==> src/rtl/ldl_ram_p1_be.sv <==
// ldl_ram_p1_be -- single-port synchronous RAM with byte-lane write enables,
// selectable read-during-write behaviour, optional output register and a
// clear sequencer that sweeps INIT_VAL into every word after reset or on clr.
//
// Ports:
//   clk     rising-edge clock
//   rst_n   asynchronous active-low reset (forces a fresh clear sweep)
//   clr     request a full-memory clear, honoured only when idle
//   busy    high while the clear sweep runs; re/we/clr ignored meanwhile
//   re, we  read / write enables (shared address)
//   be      byte-lane write enables, lane i = din[i*BWIDTH +: BWIDTH]
//   addr    word address
//   din     write data
//   dout    read data, held between reads
//   dvalid  one-cycle pulse for each new word on dout
//
// Storage is split into one sub-module per byte lane; each lane owns its own
// memory and first-stage read register so lane writes stay independent.

module ldl_ram_p1_be_lane #(
    parameter int AWIDTH  = 6,
    parameter int BWIDTH  = 8,
    parameter int RD_MODE = 0
) (
    input  logic              clk,
    input  logic              rst_n,
    input  logic              wen,
    input  logic              ren,
    input  logic [AWIDTH-1:0] addr,
    input  logic [BWIDTH-1:0] wdata,
    output logic [BWIDTH-1:0] rdata
);
    // No reset on the array: contents are defined by the clear sweep.
    logic [BWIDTH-1:0] mem [2**AWIDTH];

    always_ff @(posedge clk) begin
        if (wen) mem[addr] <= wdata;
    end

    // Write-first bypasses the freshly written lane; unwritten lanes
    // (wen low) always return the stored value.
    always_ff @(posedge clk or negedge rst_n) begin
        if (!rst_n)   rdata <= '0;
        else if (ren) rdata <= (RD_MODE == 1 && wen) ? wdata : mem[addr];
    end
endmodule

module ldl_ram_p1_be #(
    parameter int                DWIDTH   = 32,
    parameter int                AWIDTH   = 6,
    parameter int                BWIDTH   = 8,
    parameter int                RD_MODE  = 0,
    parameter int                OREG     = 0,
    parameter logic [DWIDTH-1:0] INIT_VAL = '0
) (
    input  logic                       clk,
    input  logic                       rst_n,
    input  logic                       clr,
    output logic                       busy,
    input  logic                       re,
    input  logic                       we,
    input  logic [DWIDTH/BWIDTH-1:0]   be,
    input  logic [AWIDTH-1:0]          addr,
    input  logic [DWIDTH-1:0]          din,
    output logic [DWIDTH-1:0]          dout,
    output logic                       dvalid
);
    localparam int NBYTE  = DWIDTH / BWIDTH;
    localparam int DEPTH  = 2**AWIDTH;
    localparam int STAGES = OREG;
    localparam int VW     = STAGES + 1;

    generate
        if (DWIDTH % BWIDTH != 0) begin : g_bad_width
            $error("ldl_ram_p1_be: DWIDTH (%0d) must be a multiple of BWIDTH (%0d)", DWIDTH, BWIDTH);
        end
        if (RD_MODE < 0 || RD_MODE > 2) begin : g_bad_mode
            $error("ldl_ram_p1_be: RD_MODE (%0d) must be 0, 1 or 2", RD_MODE);
        end
        if (OREG < 0 || OREG > 1) begin : g_bad_oreg
            $error("ldl_ram_p1_be: OREG (%0d) must be 0 or 1", OREG);
        end
    endgenerate

    typedef enum logic {CLEAR, IDLE} state_t;

    state_t            state;
    logic [AWIDTH-1:0] cnt;
    logic              busy_q;
    logic              sweep;
    logic              rd;

    // Clear sequencer: one word per cycle, leaves on the cycle that writes
    // the last address; cnt wraps back to 0 naturally.
    always_ff @(posedge clk or negedge rst_n) begin
        if (!rst_n) begin
            state  <= CLEAR;
            cnt    <= '0;
            busy_q <= 1'b1;
        end else begin
            case (state)
                CLEAR: begin
                    cnt <= cnt + 1'b1;
                    if (cnt == AWIDTH'(DEPTH - 1)) begin
                        state  <= IDLE;
                        busy_q <= 1'b0;
                    end
                end
                default: begin
                    if (clr) begin
                        state  <= CLEAR;
                        cnt    <= '0;
                        busy_q <= 1'b1;
                    end
                end
            endcase
        end
    end

    assign busy  = busy_q;
    assign sweep = (state == CLEAR);

    // No-change mode drops the read entirely when a write shares the cycle.
    assign rd = re && !sweep && !(RD_MODE == 2 && we);

    logic [NBYTE-1:0][BWIDTH-1:0] lane_q;

    generate
        for (genvar i = 0; i < NBYTE; i++) begin : g_lane
            ldl_ram_p1_be_lane #(
                .AWIDTH (AWIDTH),
                .BWIDTH (BWIDTH),
                .RD_MODE(RD_MODE)
            ) u_lane (
                .clk  (clk),
                .rst_n(rst_n),
                .wen  (sweep || (we && be[i])),
                .ren  (rd),
                .addr (sweep ? cnt : addr),
                .wdata(sweep ? INIT_VAL[i*BWIDTH +: BWIDTH] : din[i*BWIDTH +: BWIDTH]),
                .rdata(lane_q[i])
            );
        end
    endgenerate

    // vld_pipe[0] tracks the lane read register, vld_pipe[STAGES] is dvalid.
    logic [STAGES:0] vld_pipe;

    always_ff @(posedge clk or negedge rst_n) begin
        if (!rst_n) vld_pipe <= '0;
        else        vld_pipe <= VW'({vld_pipe, rd});
    end

    assign dvalid = vld_pipe[STAGES];

    generate
        if (OREG == 1) begin : g_oreg
            logic [DWIDTH-1:0] dq;
            // Only advance on valid data so dout holds between reads.
            always_ff @(posedge clk or negedge rst_n) begin
                if (!rst_n)           dq <= '0;
                else if (vld_pipe[0]) dq <= lane_q;
            end
            assign dout = dq;
        end else begin : g_noreg
            assign dout = lane_q;
        end
    endgenerate
endmodule

==> config.mk <==
export PLATFORM = ihp-sg13g2
export DESIGN_NAME = ldl_ram_p1_be
export DESIGN_NICKNAME = d
export VERILOG_FILES = /design/src/rtl/ldl_ram_p1_be.sv
export SDC_FILE = /design/constraint.sdc
export NUM_CORES = 2
export LEC_CHECK = 0
export BUFFER_PORTS_ARGS = -buffer_cell sg13g2_buf_2
export CORE_ASPECT_RATIO = 0.75
export CORE_UTILIZATION = 65
export CTS_CLUSTER_DIAMETER = 200
export CTS_CLUSTER_SIZE = 5
export DETAILED_ROUTE_END_ITERATION = 10
export PLACE_DENSITY = 0.95
export SLEW_MARGIN = 20
export SYNTH_ARGS = -nofsm -noshare
export SYNTH_HDL_FRONTEND = slang
export SYNTH_SLANG_ARGS = --single-unit
==> constraint.sdc <==
create_clock -name clk -period 3.1 [get_ports clk]
set_clock_uncertainty 0.1 [all_clocks]
set_input_delay 0.62 -clock clk [delete_from_list [all_inputs] [get_ports clk]]
set_output_delay 0.62 -clock clk [all_outputs]
set_load 0.01 [all_outputs]
==> ihp-sg13g2_excerpts/config.mk <==
# From ihp-sg13g2/config.mk (excerpt)
# The design's config.mk overrides what is set with ?=.
export DONT_USE_CELLS += \
sg13g2_lgcp_1 \
sg13g2_sighold \
sg13g2_slgcp_1 \
sg13g2_dfrbp_2
export CORE_MARGIN ?= 17.5
export PLACE_DENSITY ?= 0.65
export MIN_ROUTING_LAYER    ?= Metal2
export MAX_ROUTING_LAYER    ?= Metal5
==> ihp-sg13g2_excerpts/tech.lef <==
# From ihp-sg13g2/lef/sg13g2_tech.lef (excerpt)
LAYER Metal1
  TYPE ROUTING ;
  DIRECTION HORIZONTAL ;
  PITCH 0.42 ;
  WIDTH 0.16 ;
END Metal1
LAYER Metal2
  TYPE ROUTING ;
  DIRECTION VERTICAL ;
  PITCH 0.48 ;
  WIDTH 0.20 ;
END Metal2
LAYER Metal3
  TYPE ROUTING ;
  DIRECTION HORIZONTAL ;
  PITCH 0.42 ;
  WIDTH 0.20 ;
END Metal3
LAYER Metal4
  TYPE ROUTING ;
  DIRECTION VERTICAL ;
  PITCH 0.48 ;
  WIDTH 0.20 ;
END Metal4
LAYER Metal5
  TYPE ROUTING ;
  DIRECTION HORIZONTAL ;
  PITCH 0.42 ;
  WIDTH 0.20 ;
END Metal5
# From ihp-sg13g2/lef/sg13g2_stdcell.lef (excerpt)
SITE CoreSite
  CLASS CORE ;
  SIZE 0.48 BY 3.78 ;
END CoreSite
==> ihp-sg13g2_excerpts/setRC.tcl <==
# From ihp-sg13g2/setRC.tcl (excerpt)
# kohm/um and pF/um, for estimates until the routed wires are extracted.
set_layer_rc -layer Metal2 -resistance 2.53519E-03 -capacitance 1.69121E-04
set_layer_rc -layer Metal3 -resistance 1.54329E-03 -capacitance 1.82832E-04
set_layer_rc -layer Metal4 -resistance 6.31424E-04 -capacitance 1.66454E-04
set_layer_rc -layer Metal5 -resistance 6.84051E-04 -capacitance 8.57431E-05
set_wire_rc -signal -resistance 2.07259E-03 -capacitance 1.73072E-04
set_wire_rc -clock -resistance 2.48603E-03 -capacitance 1.44812E-04
==> ihp-sg13g2_excerpts/cells.lib <==
/* Parts of the Liberty data used for synthesis and timing (excerpt, values as in the source).
   Cells: for some kinds of gate, the type with the most instances after synthesis. Some cells of
   the worst setup path after layout are included. Some of that path's arcs have their delay table,
   with only the index points near the path's slews and loads. Of an arc's conditions, only those
   that set its delay on the path are kept. Everything else is left out. */
/* ihp-sg13g2/lib/sg13g2_stdcell_typ_1p20V_25C.lib */
library (sg13g2_stdcell_typ_1p20V_25C) {
  delay_model : table_lookup;
  capacitive_load_unit (1,pf);
  leakage_power_unit : "1pW";
  time_unit : "1ns";
  voltage_unit : "1V";
  nom_temperature : 25;
  nom_voltage : 1.2;
  operating_conditions (sg13g2_stdcell_typ_1p20V_25C) {
    process : 1;
    temperature : 25;
    voltage : 1.2;
  }
  lu_table_template (TIMING_DELAY_7x7ds1) {
    variable_1 : input_net_transition;
    variable_2 : total_output_net_capacitance;
  }
  cell (sg13g2_a22oi_1) {
    area : 10.8486;
    cell_leakage_power : 138.865;
    pin (Y) {
      direction : "output";
      function : "!((A1*A2)+(B1*B2))";
    }
    pin (A1) {
      direction : "input";
      capacitance : 0.00310361;
    }
    pin (A2) {
      direction : "input";
      capacitance : 0.00309569;
    }
    pin (B1) {
      direction : "input";
      capacitance : 0.00303787;
    }
    pin (B2) {
      direction : "input";
      capacitance : 0.00301539;
    }
  }
  cell (sg13g2_buf_1) {
    area : 7.2576;
    pin (X) {
      direction : "output";
      function : "A";
      timing () {
        related_pin : "A";
        timing_sense : positive_unate;
        timing_type : combinational;
        cell_rise (TIMING_DELAY_7x7ds1) {
          index_1 ("0.0966, 0.174, 0.3294");
          index_2 ("0.0234, 0.039, 0.0648");
          values ( \
            "0.149228, 0.192875, 0.26469", \
            "0.170779, 0.214343, 0.286279", \
            "0.202704, 0.246186, 0.317797" \
          );
        }
      }
    }
    pin (A) {
      direction : "input";
      capacitance : 0.00226339;
    }
  }
  cell (sg13g2_dfrbpq_1) {
    area : 48.9888;
    cell_leakage_power : 510.516;
    pin (Q) {
      direction : "output";
      function : "IQ";
      timing () {
        related_pin : "CLK";
        timing_sense : non_unate;
        timing_type : rising_edge;
        cell_rise (TIMING_DELAY_7x7ds1) {
          index_1 ("0.0186, 0.0966, 0.174");
          index_2 ("0.0234, 0.039, 0.0648");
          values ( \
            "0.221556, 0.264872, 0.336742", \
            "0.259702, 0.303134, 0.374646", \
            "0.28525, 0.328671, 0.400172" \
          );
        }
      }
    }
    pin (CLK) {
      direction : "input";
      capacitance : 0.00276968;
    }
    pin (D) {
      direction : "input";
      capacitance : 0.00141962;
    }
    pin (RESET_B) {
      direction : "input";
      capacitance : 0.00508666;
    }
    ff (IQ,IQN) {
      clear : "RESET_B'";
      clocked_on : "CLK";
      next_state : "D";
    }
  }
  cell (sg13g2_mux2_1) {
    area : 18.144;
    cell_leakage_power : 246.339;
    pin (X) {
      direction : "output";
      function : "(!S*A0)+(S*A1)";
      timing () {
        related_pin : "S";
        timing_sense : negative_unate;
        timing_type : combinational;
        when : "(A0 * !A1)";
        cell_fall (TIMING_DELAY_7x7ds1) {
          index_1 ("0.6408, 1.263");
          index_2 ("0.001, 0.0234");
          values ( \
            "0.268417, 0.334422", \
            "0.330238, 0.396961" \
          );
        }
      }
    }
    pin (A0) {
      direction : "input";
      capacitance : 0.00278055;
    }
    pin (A1) {
      direction : "input";
      capacitance : 0.00288461;
    }
    pin (S) {
      direction : "input";
      capacitance : 0.00505031;
    }
  }
  cell (sg13g2_nand2_1) {
    area : 7.2576;
    cell_leakage_power : 81.2456;
    pin (Y) {
      direction : "output";
      function : "!(A*B)";
      timing () {
        related_pin : "A";
        timing_sense : negative_unate;
        timing_type : combinational;
        cell_fall (TIMING_DELAY_7x7ds1) {
          index_1 ("0.0966, 0.174, 0.3294");
          index_2 ("0.001, 0.0234, 0.039, 0.0648, 0.108, 0.18");
          values ( \
            "0.0529312, 0.165599, 0.230177, 0.335584, 0.511926, 0.805905", \
            "0.0657727, 0.201198, 0.27019, 0.377409, 0.55381, 0.84744", \
            "0.083334, 0.257155, 0.338092, 0.455491, 0.636576, 0.930417" \
          );
        }
      }
    }
    pin (A) {
      direction : "input";
      capacitance : 0.00288593;
    }
    pin (B) {
      direction : "input";
      capacitance : 0.00297812;
    }
  }
  cell (sg13g2_nand2_2) {
    area : 10.8864;
    pin (Y) {
      direction : "output";
      function : "!(A*B)";
      timing () {
        related_pin : "A";
        timing_sense : negative_unate;
        timing_type : combinational;
        cell_rise (TIMING_DELAY_7x7ds1) {
          index_1 ("0.0966, 0.174, 0.3294");
          index_2 ("0.001, 0.0468, 0.078");
          values ( \
            "0.0389719, 0.129352, 0.17423", \
            "0.0479238, 0.162963, 0.213153", \
            "0.0586559, 0.215349, 0.278572" \
          );
        }
      }
    }
    pin (A) {
      direction : "input";
      capacitance : 0.00559162;
    }
    pin (B) {
      direction : "input";
      capacitance : 0.00571313;
    }
  }
  cell (sg13g2_nor2_1) {
    area : 7.2576;
    pin (Y) {
      direction : "output";
      function : "!(A+B)";
      timing () {
        related_pin : "A";
        timing_sense : negative_unate;
        timing_type : combinational;
        cell_rise (TIMING_DELAY_7x7ds1) {
          index_1 ("0.6408, 1.263");
          index_2 ("0.0648, 0.108");
          values ( \
            "0.635964, 0.89528", \
            "0.806095, 1.09842" \
          );
        }
      }
    }
    pin (A) {
      direction : "input";
      capacitance : 0.00304068;
    }
    pin (B) {
      direction : "input";
      capacitance : 0.00291906;
    }
  }
  cell (sg13g2_nor2b_1) {
    area : 9.072;
    pin (Y) {
      direction : "output";
      function : "!(A+!B_N)";
      timing () {
        related_pin : "B_N";
        timing_sense : positive_unate;
        timing_type : combinational;
        cell_rise (TIMING_DELAY_7x7ds1) {
          index_1 ("0.0186, 0.0966, 0.174, 0.3294");
          index_2 ("0.0234, 0.039");
          values ( \
            "0.203199, 0.292994", \
            "0.236985, 0.327056", \
            "0.258726, 0.348764", \
            "0.290193, 0.380441" \
          );
        }
      }
    }
    pin (A) {
      direction : "input";
      capacitance : 0.00292348;
    }
    pin (B_N) {
      direction : "input";
      capacitance : 0.00226593;
    }
  }
  cell (sg13g2_o21ai_1) {
    area : 9.072;
    cell_leakage_power : 126.64;
    pin (Y) {
      direction : "output";
      function : "!((A1+A2)*B1)";
    }
    pin (A1) {
      direction : "input";
      capacitance : 0.00337155;
    }
    pin (A2) {
      direction : "input";
      capacitance : 0.0033406;
    }
    pin (B1) {
      direction : "input";
      capacitance : 0.00320963;
    }
  }
}
### Yosys cells after proc, flatten, opt, wreduce, memory -nomap -nowiden

Memories as Yosys holds them, arrays and structs flattened. A register that Yosys moved wholly into a read port is not among the register bits.
Cells that the tools add are included.

| cells by class | value |
|---|---|
| $add $sub $neg | 1 |
| eq/ne operators | 2 |
| multiplexer cells | 21 |
| bitwise operators | 1 |
| reduce and logical (&&, ||, !) cells | 15 |

Operator list:

| cell | number |
|---|---|
| two-way mux 8 bit | 4 |
| two-way mux 6 bit | 3 |
| two-way mux 1 bit | 14 |
| adder 6 x 1 -> 6 bit, second input constant | 1 |
| equality test 6 bit, second input constant | 1 |
| logical AND 1 bit | 5 |
| logical NOT 1 bit | 4 |
| logical OR 1 bit | 4 |
| != test 2 bit, second input constant | 1 |
| AND reduction 2 bit | 1 |
| nonzero test 2 bit | 1 |
| inverter 1 bit | 1 |

| storage, ports and cells | value |
|---|---|
| register bits | 9 |
| bits in writable memories | 2048 |
| input bits | 47 |
| output and inout bits | 34 |
| logic and storage cells | 48 |
| memories | 4 |

Memory list:

| memory | words | width | rd ports | clocked after memory_dff | wr ports | RTL line | text |
|---|---|---|---|---|---|---|---|
| g_lane[0].u_lane.mem | 64 | 8 | 1 | 1 | 1 | 34 | `logic [BWIDTH-1:0] mem [2**AWIDTH];` |
| g_lane[1].u_lane.mem | 64 | 8 | 1 | 1 | 1 | 34 |  |
| g_lane[2].u_lane.mem | 64 | 8 | 1 | 1 | 1 | 34 |  |
| g_lane[3].u_lane.mem | 64 | 8 | 1 | 1 | 1 | 34 |  |

### Longest topological paths before layout

| logic depth | value |
|---|---|
| word-level depth | 4 |
| mapped depth | 14 |
| mapped depth without buffers | 8 |

### By module

From an unflattened synthesis, not the netlist that was laid out.

| unflattened totals | value |
|---|---|
| cell total of the unflattened synthesis | 7628 |
| area, all modules | 183887.4 µm² |

Modules (own cells, without submodules):

| module | times used | cells an instance | area each (µm²) | seq. area each (µm²) |
|---|---|---|---|---|
| ldl_ram_p1_be_lane | 4 | 1884 | 45654.3 | 25474.2 |
| ldl_ram_p1_be | 1 | 92 | 1270.0 | 440.9 |

### Worst setup path after synthesis

Ideal clock, no wire load.

| timing | value |
|---|---|
| path type | input-to-reg |
| from | input addr[0] |
| to | register g_lane[0].u_lane.rdata[6], read port of g_lane[0].u_lane.mem |
| library setup time | 0.122 ns |
| arrival time | 1.789 ns |
| required time | 2.878 ns |
| setup slack | 1.089 ns |
| stages on the path | 12 |
| buffers on the path | 4 |
| cells stage by stage | buf_2 > mux2_1 > buf_4 > and4_1 > buf_8 > buf_16 > and2_1 > nor4_2 > a21oi_1 > nor4_2 > nand4_1 > mux2_1 |

| on the way | value |
|---|---|
| word-level cells in the longest chain between the ends | 1 |

RTL lines:

| item | RTL line | text |
|---|---|---|
| from (decl) | 63 | `input logic [AWIDTH-1:0] addr,` |
| two-way mux 6 bit | 139 | `.addr (sweep ? cnt : addr),` |
| to (decl) | 31 | `output logic [BWIDTH-1:0] rdata` |

Every way passes these cells.
A chain may end at the register's enable or synchronous reset.

### Final worst setup path

| timing | value |
|---|---|
| from | register state |
| to | memory g_lane[2].u_lane.mem[12][1] |

| on the way | value |
|---|---|
| word-level cells in the longest chain between the ends | 4 |
| elaborated cells between the ends (all ways) | 6 |
| those cells by class | 4 x mux; 1 x bitwise; 1 x reduce/logical |

RTL lines:

| item | RTL line | text |
|---|---|---|
| from (decl) | 87 | `state_t state;` |
| from (signal assigned) | 97 | `state <= CLEAR;` |
| from (signal assigned) | 105 | `state <= IDLE;` |
| from (signal assigned) | 111 | `state <= CLEAR;` |
| inverter 1 bit | - |  |
| logical OR 1 bit | 137 | `.wen (sweep \|\| (we && be[i])),` |
| two-way mux 1 bit | 37 | `if (wen) mem[addr] <= wdata;` |
| two-way mux 1 bit (not written as such) | 37 |  |
| to (decl) | 34 |  |

Several ways; a longest one is shown, not always the timed one.

### Use of the excerpt's cells after synthesis

Cells by type:

| cell type | number | area (µm²) |
|---|---|---|
| dfrbpq_1 | 2089 | 102337.6 |
| mux2_1 | 1352 | 24530.7 |
| nand2_1 | 1169 | 8484.1 |
| o21ai_1 | 865 | 7847.3 |
| a22oi_1 | 851 | 9232.2 |
| buf_1 | 250 | 1814.4 |
| nor2_1 | 140 | 1016.1 |
| nor2b_1 | 19 | 172.4 |
| nand2_2 | 1 | 10.9 |
| other types (27) | 1421 | 17690.4 |
| all cells | 8157 | 173136.0 |

### Cell delays on the worst setup path of the routed design

Loads are pin plus wire capacitance. Wire resistance can move a delay away from a plain table lookup.

| launch | value |
|---|---|
| path type | reg-to-reg |
| launch clock arrival | 0.4797 ns |

Arc by arc:

| cell type | timing arc | edges | input wire delay (ns) | input slew (ns) | load (pF) | cell delay (ns) |
|---|---|---|---|---|---|---|
| dfrbpq_1 | CLK -> Q | rise -> rise | 0.0000 | 0.0221 | 0.0365 | 0.2593 |
| buf_1 | A -> X | rise -> rise | 0.0007 | 0.1533 | 0.0406 | 0.2127 |
| nor2b_1 | B_N -> Y | rise -> rise | 0.0004 | 0.1706 | 0.0353 | 0.3264 |
| nand2_1 | A -> Y | rise -> fall | 0.0004 | 0.3007 | 0.0135 | 0.1726 |
| nand2_2 | A -> Y | fall -> rise | 0.0003 | 0.1366 | 0.0737 | 0.1865 |
| buf_1 | A -> X | rise -> rise | 0.0005 | 0.1680 | 0.0434 | 0.2246 |
| nand2_1 | A -> Y | rise -> fall | 0.0010 | 0.1823 | 0.1160 | 0.5880 |
| nor2_1 | A -> Y | fall -> rise | 0.0048 | 0.6520 | 0.0732 | 0.6881 |
| mux2_1 | S -> X | rise -> fall | 0.0022 | 0.6482 | 0.0129 | 0.3042 |

| at the end point | value |
|---|---|
| arrival time | 3.4527 ns |
| required time | 3.3440 ns |
| setup slack | -0.1088 ns |

==> run_summary.xml <==
<?xml version="1.0" encoding="UTF-8"?>
<metrics>
  <group name="outcome">
    <metric name="run_status" unit="">finished, violations left</metric>
    <metric name="violations_in_the_final_reports" unit="">max-fanout violations, negative setup slack</metric>
  </group>
  <group name="pwr">
    <metric name="p_sw" unit="mW">21.5</metric>
    <metric name="switching_share" unit="%">24.1</metric>
    <metric name="clockPowerShare" unit="%">40.4</metric>
    <metric name="max-vdd-ir-drop" unit="mV">20.6</metric>
    <metric name="power.density_cell_area" unit="nW/um2">426</metric>
    <metric name="cellLeakagePower" unit="nW">5480</metric>
    <metric name="p_int" unit="mW">67.7</metric>
    <metric name="finalPower" unit="mW">89.2</metric>
    <metric name="seq_power_share" unit="%">45.3</metric>
    <metric name="combPwrFrac" unit="%">14.3</metric>
  </group>
  <group name="setup_path">
    <metric name="worst_setup_path_end_kind" unit="">flip-flop</metric>
    <metric name="rr_startpoint" unit="">state</metric>
    <metric name="cell_with_the_biggest_individual_delay_on_the_critical_path" unit="">nor2_1</metric>
    <metric name="worst-setup-path-type" unit="">flip-flop to flip-flop</metric>
    <metric name="crit_path_cell_trace" unit="">buf_1 &gt; nor2b_1 &gt; nand2_1 &gt; nand2_2 &gt; buf_1 &gt; nand2_1 &gt; nor2_1 &gt; mux2_1</metric>
    <metric name="crit_path_max_fanout" unit="">8</metric>
    <metric name="crit_path_start_kind" unit="">flip-flop</metric>
    <metric name="worstPathArrival" unit="ns">3.45</metric>
    <metric name="required_time_of_the_critical_path" unit="ns">3.34</metric>
    <metric name="timing.critical_path.slowest_cell_delay" unit="ns">0.69</metric>
    <metric name="crit_start" unit="">state</metric>
  </group>
  <group name="drt">
    <metric name="route.layer.metal2.wl" unit="um">229000</metric>
    <metric name="drcViolationCount" unit="">0</metric>
    <metric name="route.detailed.vias_per_inst" unit="">8.12</metric>
    <metric name="routed-wl-metal3" unit="um">207000</metric>
    <metric name="dr.pass1.iters" unit="">6</metric>
    <metric name="via_count" unit="">88721</metric>
    <metric name="wl" unit="um">556000</metric>
    <metric name="ant_nets" unit="">0</metric>
    <metric name="routed_wire_length_per_instance" unit="um">50.8</metric>
    <metric name="first_iter_violations" unit="">13368</metric>
    <metric name="metal4RoutedLength" unit="um">112000</metric>
  </group>
  <group name="die">
    <metric name="core_area" unit="um2">263000</metric>
    <metric name="die_height" unit="um">482</metric>
    <metric name="floorplan.die_area" unit="um2">304000</metric>
    <metric name="floorplan.initialDensity" unit="%">65.7</metric>
    <metric name="well_tap_count" unit="">0</metric>
    <metric name="floorplan.die.width" unit="um">631</metric>
    <metric name="floorplan.io_pins" unit="">81</metric>
    <metric name="core.rowCount" unit="">117</metric>
  </group>
  <group name="final_layout">
    <metric name="syn2layout_area_growth" unit="%">21.0</metric>
    <metric name="post-route-util" unit="%">79.5</metric>
    <metric name="multi_input_comb_area" unit="um2">58700</metric>
    <metric name="area.sequential" unit="um2">102000</metric>
    <metric name="num-fill-cells" unit="">7362</metric>
    <metric name="fin_area" unit="um2">210000</metric>
    <metric name="final_layout_size_suffix_gt1_share" unit="%">7.41</metric>
    <metric name="finish.net_count" unit="">10945</metric>
    <metric name="post_route_non_filler_standard_cell_count" unit="">10929</metric>
  </group>
  <group name="timing">
    <metric name="timing.final.crit_period" unit="ns">3.21</metric>
    <metric name="slew_headroom" unit="%">67.0</metric>
    <metric name="max_slew.worst_pin.slew" unit="ns">0.828</metric>
    <metric name="hold_violations" unit="">0</metric>
    <metric name="fanout_violations" unit="">1</metric>
    <metric name="rsz0062_at_grt" unit="">true</metric>
    <metric name="post-route-period-util" unit="%">104</metric>
    <metric name="finalMaxSlewViolations" unit="">0</metric>
    <metric name="timing.final.setup_violations" unit="">32</metric>
    <metric name="fin_ws" unit="ns">-0.109</metric>
    <metric name="fin_hold_ws" unit="ns">0.186</metric>
    <metric name="max_freq" unit="GHz">0.312</metric>
  </group>
  <group name="clock_network">
    <metric name="cts.sinks" unit="">2089</metric>
    <metric name="postCtsHoldBufs" unit="">0</metric>
    <metric name="cts_root_buffer" unit="">buf_16</metric>
    <metric name="clk_path_buf_depth" unit="">4</metric>
    <metric name="clk-insertion-delay-late" unit="ns">0.49</metric>
    <metric name="cts.repair_timing.setup_buffer_count" unit="">0</metric>
    <metric name="clkSlewWorstSetupHoldPaths" unit="ns">0.02</metric>
    <metric name="tritoncts" unit="">done</metric>
    <metric name="htree_num_levels" unit="">6</metric>
    <metric name="numCtsBuffers" unit="">499</metric>
  </group>
  <group name="synth">
    <metric name="synthDominantCellAreaShare" unit="%">59.1</metric>
    <metric name="synth_ff_type" unit="">dfrbpq_1</metric>
    <metric name="syn_area_per_cell" unit="um2">21.2</metric>
    <metric name="most_numerous_cell_in_the_yosys_netlist" unit="">dfrbpq_1</metric>
    <metric name="synth-seq-area-share" unit="%">59.1</metric>
    <metric name="synth_area_leaders" unit="">dfrbpq_1 59%, mux2_1 14%, a22oi_1 5.3%</metric>
    <metric name="post_synth_most_frequent_cells" unit="">2089 x dfrbpq_1, 1352 x mux2_1, 1169 x nand2_1</metric>
    <metric name="synth_area_leader_cell" unit="">dfrbpq_1</metric>
    <metric name="synth.lib_cells_used.distinct" unit="">36</metric>
    <metric name="area_of_the_mapped_netlist" unit="um2">173000</metric>
    <metric name="synth-warning-count" unit="">1</metric>
    <metric name="syn_inst" unit="">8157</metric>
    <metric name="postSynthRegisterBits" unit="">2089</metric>
  </group>
  <group name="grt">
    <metric name="grt_overflow_total" unit="">0</metric>
    <metric name="wire_length_of_the_first_global_routing_pass" unit="um">772000</metric>
    <metric name="grt_start_max_net_pins" unit="">17</metric>
    <metric name="grt_use_total" unit="%">22.6</metric>
    <metric name="number_of_antenna_violations_at_the_first_check_in_global_routing" unit="">2</metric>
    <metric name="grt_pass1_vias" unit="">82625</metric>
  </group>
  <group name="place">
    <metric name="dpl_wire_length" unit="um">315000</metric>
    <metric name="place_congestion" unit="">0.543</metric>
    <metric name="place.detailed.instances" unit="">10397</metric>
    <metric name="place_area" unit="um2">185000</metric>
    <metric name="numPortBuffers" unit="">80</metric>
  </group>
  <group name="hold_path">
    <metric name="min_path_type" unit="">flip-flop to flip-flop</metric>
    <metric name="worst_hold_startpoint" unit="">g_lane[1].u_lane.mem[40][7]</metric>
  </group>
  <group name="flow_run">
    <metric name="maxCapViolations" unit="">0</metric>
  </group>
</metrics>
[layout make-up]
| cell class | instances | area share (%) |
|---|---|---|
| flip-flops and latches | 2089 | 48.8 |
| multi-input cells | 5067 | 28.0 |
| clock buffers | 529 | 11.5 |
| tie cells | 2048 | 7.09 |
| repair buffers | 1182 | 4.58 |
| inverters | 11 | 0.0294 |
| diodes | 2 | 0.00520 |
| clock inverters | 1 | 0.00260 |
[registers in the layout, summed over array words and instances (netlist names)]
name                 flops
busy                     1
state                    1
g_lane.u_lane.rdata     32
dvalid                   1
cnt                      6
g_lane.u_lane.mem     2048
[stage by stage]
| stage | setup TNS [ns] | setup WS, ns |
|---|---|---|
| after global placement | 0 | 0.203 |
| after floorplan | 0 | 1.09 |
| after CTS | 0 | 0.0240 |
| final | -1.39 | -0.109 |
| after global routing | -2.99 | -0.136 |
| after detailed placement | 0 | 0.108 |
[cells in the final DEF (no fill, tap or decap), types with 16 or more instances in the layout]
| cell type | n |
|---|---|
| mux2_1 | 1352 |
| nand2b_1 | 57 |
| buf_8 | 25 |
| buf_1 | 932 |
| and2_1 | 157 |
| dfrbpq_1 | 2089 |
| buf_4 | 37 |
| and4_1 | 16 |
| o21ai_1 | 865 |
| nor2b_1 | 19 |
| nand4_1 | 219 |
| a22oi_1 | 851 |
| nor2_1 | 128 |
| a221oi_1 | 86 |
| a21o_1 | 23 |
| nand2_1 | 1165 |
| buf_16 | 529 |
| buf_2 | 188 |
| tiehi | 2048 |
| nand3_1 | 40 |
| a21oi_1 | 27 |
[layer usage]
| layer | global-route usage [%] | vias up | share of wire [%] |
|---|---|---|---|
| Metal4 | 8.64 | 866 | 20 |
| Metal3 | 30.4 | 11669 | 37 |
| Metal1 | - | 34153 | - |
| Metal5 | 0.519 | - | 1.4 |
| Metal2 | 53.8 | 42033 | 41 |
[power groups by stage]
stage | Sequential (mW) | Combinational [mW] | Clock [mW]
after floorplan | 40.1 | 7.80 | 0
after global placement | 40.3 | 10.7 | 0
after detailed placement | 40.5 | 11.1 | 0
after CTS | 40.3 | 11.9 | 35.4
after global routing | 40.5 | 13.0 | 36.5
final | 40.4 | 12.8 | 36.0
[repair_timing]
action	in CTS	in global routing
endpoints found under the setup margin	0	103
resized for setup	0	20
hold endpoints to repair	0	0
[logic make-up (layout without fill, tap and decap cells)]
group           after synthesis  in the layout  share of synthesized area, %
compound gates             1853           1853                          10.9
xor+xnor                      5              5                        0.0419
buf+inv                    1000           1723                          7.07
flops                      2089           2089                          59.1
mux                        1352           1352                          14.2
other cells                   1           2050                       0.00419
simple gates               1857           1857                          8.71
[worst max-delay path, delay by kind of cell, from the launching register on]
family	cells	cell delay [ns]
buf+inv	2	0.43
mux	1	0.30
flops	1	0.26
simple gates	5	1.97
[final timing paths]
check	endpoint	slack (ns)	depth (start not counted)
min in group asynchronous	g_lane[0].u_lane.rdata[3]	0.35	1
hold / removal	g_lane[1].u_lane.mem[40][7]	0.19	2
setup / recovery	g_lane[2].u_lane.mem[12][1]	-0.11	8
max in group asynchronous	g_lane[2].u_lane.rdata[1]	1.75	3
setup reg to reg	g_lane[2].u_lane.mem[12][1]	-0.11	8
hold reg to reg	g_lane[1].u_lane.mem[40][7]	0.19	2
Power figures use the tool's default switching activity.
